## config.mk

```make
export PLATFORM = asap7
export DESIGN_NAME = writeback_regfile
export DESIGN_NICKNAME = d
export VERILOG_FILES = /design/src/rtl/writeback_regfile.sv
export SDC_FILE = /design/constraint.sdc
export NUM_CORES = 2
export LEC_CHECK = 0
export ABC_AREA = 1
export BUFFER_PORTS_ARGS = -buffer_cell BUFx3_ASAP7_75t_R
export CORE_MARGIN = 2
export CORE_UTILIZATION = 66
export CORNER = BC
export CTS_CLUSTER_DIAMETER = 25
export DETAILED_ROUTE_END_ITERATION = 7
export HOLD_SLACK_MARGIN = 15.0
export PLACE_DENSITY_LB_ADDON = 0.08
export SYNTH_ARGS = -nofsm -noshare
export SYNTH_HDL_FRONTEND = slang
export SYNTH_SLANG_ARGS = --single-unit
```

## constraint.sdc

```tcl
# times in ps, capacitances in fF
create_clock -name clk -period 4140 [get_ports clk]
set_input_delay 621 -clock clk [delete_from_list [all_inputs] [get_ports clk]]
set_output_delay 621 -clock clk [all_outputs]
set_load 2 [all_outputs]
```

## src/rtl/writeback_regfile.sv

```systemverilog
// rtl/writeback_regfile.sv - RV32I writeback stage: result mux, 32x32 register file with bypass, perf counters
//
// Purpose:
//   Consumes the MEM/WB pipeline fields, selects the writeback result and
//   commits it to the integer register file. The two decode read ports see a
//   same-cycle write through a bypass. 64-bit cycle and instret counters.
//
// Ports:
//   clk, rst      clock, asynchronous active-high reset
//   RegWriteW     W-stage register write enable
//   ResultSrcW    00 ALUResultW, 01 ReadDataW, 10 PCPlus4W, 11 ImmExtW
//   ALUResultW, ReadDataW, PCPlus4W, ImmExtW   W-stage result candidates
//   RdW           destination register index
//   ValidW        W stage holds a real instruction
//   A1D, A2D      decode read addresses
//   RD1D, RD2D    decode read data (combinational, bypassed)
//   ResultW       selected writeback value
//   CycleCnt      cycles since reset
//   InstretCnt    retired instructions since reset

module writeback_regfile #(
    parameter int XLEN  = 32,
    parameter int NREGS = 32,
    parameter int CNTW  = 64
) (
    input  logic            clk,
    input  logic            rst,
    input  logic            RegWriteW,
    input  logic [1:0]      ResultSrcW,
    input  logic [XLEN-1:0] ALUResultW,
    input  logic [XLEN-1:0] ReadDataW,
    input  logic [XLEN-1:0] PCPlus4W,
    input  logic [XLEN-1:0] ImmExtW,
    input  logic [4:0]      RdW,
    input  logic            ValidW,
    input  logic [4:0]      A1D,
    input  logic [4:0]      A2D,
    output logic [XLEN-1:0] RD1D,
    output logic [XLEN-1:0] RD2D,
    output logic [XLEN-1:0] ResultW,
    output logic [CNTW-1:0] CycleCnt,
    output logic [CNTW-1:0] InstretCnt
);

    logic [XLEN-1:0] regs [NREGS];
    logic [CNTW-1:0] cycle_q;
    logic [CNTW-1:0] instret_q;
    logic            wr_en;

    // A bubble (ValidW=0) or a write to x0 never commits and never bypasses.
    assign wr_en = RegWriteW & ValidW & (RdW != 5'd0);

    always_comb begin
        ResultW = ALUResultW;
        case (ResultSrcW)
            2'b00:   ResultW = ALUResultW;
            2'b01:   ResultW = ReadDataW;
            2'b10:   ResultW = PCPlus4W;
            default: ResultW = ImmExtW;
        endcase
    end

    // x0 is never written, so its storage stays at its reset value of 0.
    always_ff @(posedge clk or posedge rst) begin
        if (rst) begin
            for (int i = 0; i < NREGS; i++) begin
                regs[i] <= '0;
            end
        end else if (wr_en) begin
            regs[RdW] <= ResultW;
        end
    end

    always_ff @(posedge clk or posedge rst) begin
        if (rst) begin
            cycle_q   <= '0;
            instret_q <= '0;
        end else begin
            cycle_q <= cycle_q + 1'b1;
            if (ValidW) begin
                instret_q <= instret_q + 1'b1;
            end
        end
    end

    assign CycleCnt   = cycle_q;
    assign InstretCnt = instret_q;

    // Bypass replaces the classic negedge write: a reader of the register
    // being committed this cycle sees the new value. Reads are held at 0
    // during reset so the bypass cannot leak ResultW while rst is high.
    always_comb begin
        RD1D = '0;
        if (!rst && A1D != 5'd0) begin
            RD1D = (wr_en && RdW == A1D) ? ResultW : regs[A1D];
        end
    end

    always_comb begin
        RD2D = '0;
        if (!rst && A2D != 5'd0) begin
            RD2D = (wr_en && RdW == A2D) ? ResultW : regs[A2D];
        end
    end

endmodule

```

Word level (Yosys, flattened, before mapping)
Cells that the tools add are included.
{"block": "word_totals", "inputBits": 149, "ff_bits": 1152}
{"block": "classes", "bitwise_logic": 5, "magnitude_cmp": 4, "reduce_logical": 10, "muxes": 14, "eq_ne": 4, "n_addsub": 2}
{"op": "1024-bit bitwise mux", "n": 1}
{"op": "32-bit binary-select mux with 5-bit select", "n": 2}
{"op": "32-bit 2-to-1 mux", "n": 9}
{"op": "32-bit demux with 5-bit select", "n": 1}
{"op": "64-bit by 1-bit adder with 64-bit output, second input constant", "n": 2}
{"op": "32-bit case mux with 3 select lines", "n": 1}
{"op": "6-bit >= comparator, second input constant", "n": 3}
{"op": "5-bit NOT with 6-bit output", "n": 3}
{"op": "5-bit nonzero test", "n": 3}
{"op": "5-bit == test", "n": 2}
{"op": "6-bit by 1-bit less-than comparator with 1-bit output, second input constant", "n": 1}
{"op": "1-bit logical AND", "n": 5}
{"op": "1-bit bitwise AND", "n": 2}
{"op": "2-bit by 1-bit == test with 1-bit output, second input constant", "n": 1}
{"op": "2-bit == test, second input constant", "n": 1}
{"op": "2-bit logical NOT", "n": 1}
{"op": "1-bit logical NOT", "n": 1}

Logic depth before layout (Yosys ltp)
{"block": "logic_depth", "word_depth": 6, "depth_mapped": 12, "depth_no_buf": 9}

Least setup slack after synthesis
No wires, ideal clock.
{"block": "synth_path", "kind": "input to output", "start": "in A1D[0]", "end": "out RD1D[12]", "setup_slack_ps": 2731.9, "t_arrival_ps": 787.1, "t_required_ps": 3519.0, "stages": 12, "cell_sequence": "BUFx3 INVx1 BUFx3 BUFx3 BUFx2 NOR2x1 OAI21x1 AOI21x1 OAI21x1 AOI21x1 NOR2x1 AOI21x1"}
{"block": "synth_between", "elab_chain_len": 6, "word_cells_on_any_way": 10, "cone_classes": "eq/ne (1); mux (5); bitwise (1); reduce/logical (3)"}
{"item": "from (decl)", "line_no": "36", "rtl": "input logic [4:0] A1D,"}
{"item": "5-bit NOT with 6-bit output (not written as such)", "line_no": "95", "rtl": "RD1D = (wr_en && RdW == A1D) ? ResultW : regs[A1D];"}
{"item": "32-bit binary-select mux with 5-bit select", "line_no": "95"}
{"item": "32-bit 2-to-1 mux (not written as such) (2 in series)", "line_no": "95"}
{"item": "32-bit 2-to-1 mux", "line_no": "95"}
{"item": "32-bit 2-to-1 mux *", "line_no": "94", "rtl": "if (!rst && A1D != 5'd0) begin"}
{"item": "to (decl)", "line_no": "38", "rtl": "output logic [XLEN-1:0] RD1D,"}
Mark *: on every way between the ends. The rest lies on a longest branch, timed or not. The select of a mux whose other input is x is not followed.

Worst setup path after layout
{"block": "layout_path", "start": "in A2D[1]", "end": "out RD2D[19]"}
{"block": "layout_between", "elab_chain_len": 6, "word_cells_on_any_way": 10, "cone_classes": "eq/ne (1); mux (5); bitwise (1); reduce/logical (3)"}
{"item": "from (decl)", "line_no": "37", "rtl": "input logic [4:0] A2D,"}
{"item": "5-bit NOT with 6-bit output (not written as such)", "line_no": "102", "rtl": "RD2D = (wr_en && RdW == A2D) ? ResultW : regs[A2D];"}
{"item": "32-bit binary-select mux with 5-bit select", "line_no": "102"}
{"item": "32-bit 2-to-1 mux (not written as such) (2 in series)", "line_no": "102"}
{"item": "32-bit 2-to-1 mux", "line_no": "102"}
{"item": "32-bit 2-to-1 mux *", "line_no": "101", "rtl": "if (!rst && A2D != 5'd0) begin"}
{"item": "to (decl)", "line_no": "39", "rtl": "output logic [XLEN-1:0] RD2D,"}
Marks and branches as above.

==> impl_metrics.tcl <==
set metrics [dict create \
    run_status "complete, but fails checks" \
    violations "max-slew violations" \
    cts_buffers 60 \
    yosys.area_share.simple 0.227 \
    stdcell_count 10094 \
    fmax_ghz 0.532 \
    r2r_start "InstretCnt[0]" \
    finalCriticalPeriod_ps 1879 \
    yosys_warnings 1 \
    timing.rr.end "InstretCnt[55]" \
    synth_area_mm2 0.00114 \
    gr-total-overflow 0 \
    synth_compound_area_frac 0.308 \
    path_buf_inv 5 \
    slew_headroom -0.265 \
    final_layout_size_suffix_gt1_frac 0.146 \
    hold_violations 0 \
    drtAntennaViolNets 0 \
    cts_sinks 1120 \
    power.leakage_nw 600 \
    rows 153 \
    post-place-cells 9982 \
    startpoint_type "input port" \
    ctsResizeCount 0 \
    ys_top_cells_by_area "DFFASRHQNx1 (37%), NAND2x1 (8.9%), NOR2x1 (8.6%)" \
    drv_cap 0 \
    core-area_mm2 0.00171 \
    cp_data_arrival_time_ps 1258 \
    grt_start_max_net_pins 127 \
    path_cells "BUFx4, INVx6, NAND2x2, INVx4, BUFx3, AO21x1, OAI21x1, NOR2x1, OAI21x1, AOI21x1, BUFx3" \
    viasPerCell 8.80 \
    area_delta_synth_final_pct 6.27 \
    total_power_w 0.00113 \
    crit_family "buffers and inverters" \
    synthArstFlopShare 1.00 \
    initial_utilization 0.665 \
    holdCritStartpoint "regs[962]" \
    grtUsageTotal 0.192 \
    rr_worst_depth 7 \
    end_kind "output pin" \
    wirelength_um 34000 \
    post-cts-setup-buffers 0 \
    hold_path_class "register to register" \
    synthXorXnorAreaFrac 0.0148 \
    drcViolationCount 0 \
    cts_tree "built" \
    die_y_um 45.5 \
    synthAdderAreaFrac 0 \
    register_area_um2 425 \
    whs_ps 38.3 \
    htreeDepth 2 \
    pre_cts_slack_ps 2322 \
    cpMaxStageDelayCell "NAND2x2" \
    syn-mean-instance-area_um2 0.130 \
    rsz0062_at_grt "false" \
    ys.flop_type "DFFASRHQNx1" \
    synth_top_area_frac 0.373 \
    reg2reg_setup_slack_ps 3880 \
    ioPinCount 373 \
    port_buffers 372 \
    dp_hpwl_um 21200 \
    vias 88832 \
    diodes 0 \
    synth.ff_latch_count 1120 \
    syn_inst 8741 \
    clock_latency_ps 94 \
    tightestPinTransition_ps 405 \
    die-area_mm2 0.00207 \
    worstSetupPathType "input port to output pin" \
    min_path_cells 1 \
    multiInputGateArea_um2 627 \
    max_stage_delay_ps 143 \
    clk_root_buffer_cell "BUFx8" \
    first_iter_violations 2262 \
    die_w_um 45.5 \
    slew_violations 71 \
    crit_path_max_fanout 126 \
    synth_top_cells_by_count "NAND2x1 (1157), NOR2x1 (1121), DFFASRHQNx1 (1120)" \
    clk_pin_slew_ps 16 \
    fin_nets 9811 \
    fillers 9246 \
    holdBufCountCts 0 \
    setup_violations 0 \
    required_ps 3519 \
    yosys.area.top_type "DFFASRHQNx1" \
    yosysUniqueCellTypes 37 \
    yosysMostFrequentCell "NAND2x1" \
    whs_endpoint "regs[962]" \
    fin_ws_ps 2261 \
    post-route-period-util 0.454 \
    yosysSeqAreaShare 0.373 \
    gp_congestion 0.616 \
    grt_first_pass_wirelength_um 48600 \
    ir_drop_mv 0.599 \
    firstDrtPassIters 5 \
    synth_comb_area_leader "compound AO/OA/AOI/OAI gates" \
    fin_worst_skew_ps 7.86 \
    setup_tns_ps 0 \
    grt_pass1_vias 76919 \
    power.density_mw_per_mm2 934 \
    wl_per_cell_um 3.37 \
    clockBufferDepth 3 \
]
## power breakdown
part           internal [W]  total, W  switching (W)
Clock              0.000161  0.000315       0.000154
Sequential         0.000415  0.000480      0.0000652
Combinational      0.000143  0.000335       0.000191
## worst max-delay path by stage
stage                start           to  slack (ps)  cells past startpoint
floorplan              rst  CycleCnt[0]        1349                      1
global placement    A2D[1]     RD2D[19]        2308                     11
detailed placement  A2D[1]     RD2D[19]        2322                     11
CTS                 A2D[1]     RD2D[19]        2319                     11
global route        A2D[1]     RD2D[19]        2268                     11
finish              A2D[1]     RD2D[19]        2261                     11
## state kept, by name (all words and copies together) (netlist names)
name / flops
CycleCnt: 64
InstretCnt: 64
regs: 992
## cells in the final DEF (no fill, tap or decap), drive strengths merged, types with 60 or more instances in the layout
cell	instances
TIEHI	1120
INV	645
AOI21	824
NOR3	60
NAND2	1188
AND2	105
AND3	217
BUF	582
XOR2	98
OAI21	780
NOR2	1137
OA21	451
AO21	1105
AOI211	64
DFFASRHQN	1120
## through the flow
step | cell area (µm²) | util
finish | 1210 | 0.706
global route | 1210 | 0.706
CTS | 1210 | 0.706
detailed placement | 1180 | 0.692
global placement | 1180 | 0.692
floorplan | 1190 | -
## kinds of logic after synthesis
| group | after synthesis |
|---|---|
| flops | 1120 |
| buf+inv | 1376 |
| xor+xnor | 105 |
| other cells | 1 |
| simple gates | 2835 |
| compound gates | 3304 |
## area by class of cell
type | count | share of cell area
repair buffers | 494 | 0.0376
clock inverters | 23 | 0.00155
multi-input cells | 6244 | 0.518
tie cells | 1120 | 0.0405
flip-flops and latches | 1120 | 0.351
inverters | 622 | 0.0232
well taps | 383 | 0.00923
clock buffers | 88 | 0.0192
## worst register-to-register path, stage delays in order (launching register included)
cell         delay, ps
DFFASRHQNx1         54
NOR2x1              25
NAND2x1             30
NOR2x1              29
NAND3x1             33
NOR3x1              34
NAND2x1             16
XOR2x2              25
## per-layer routing
metal	global-route usage	share of wire	routed length, µm	vias up
M6	0	0.00071	24	0
M2	0.425	0.27	9270	48706
M3	0.390	0.48	16500	9778
M5	0.0328	0.029	971	22
M7	0	0	0	-
M4	0.0929	0.21	7290	807
M1	-	-	-	29519
(Power assumes the default switching activity.)
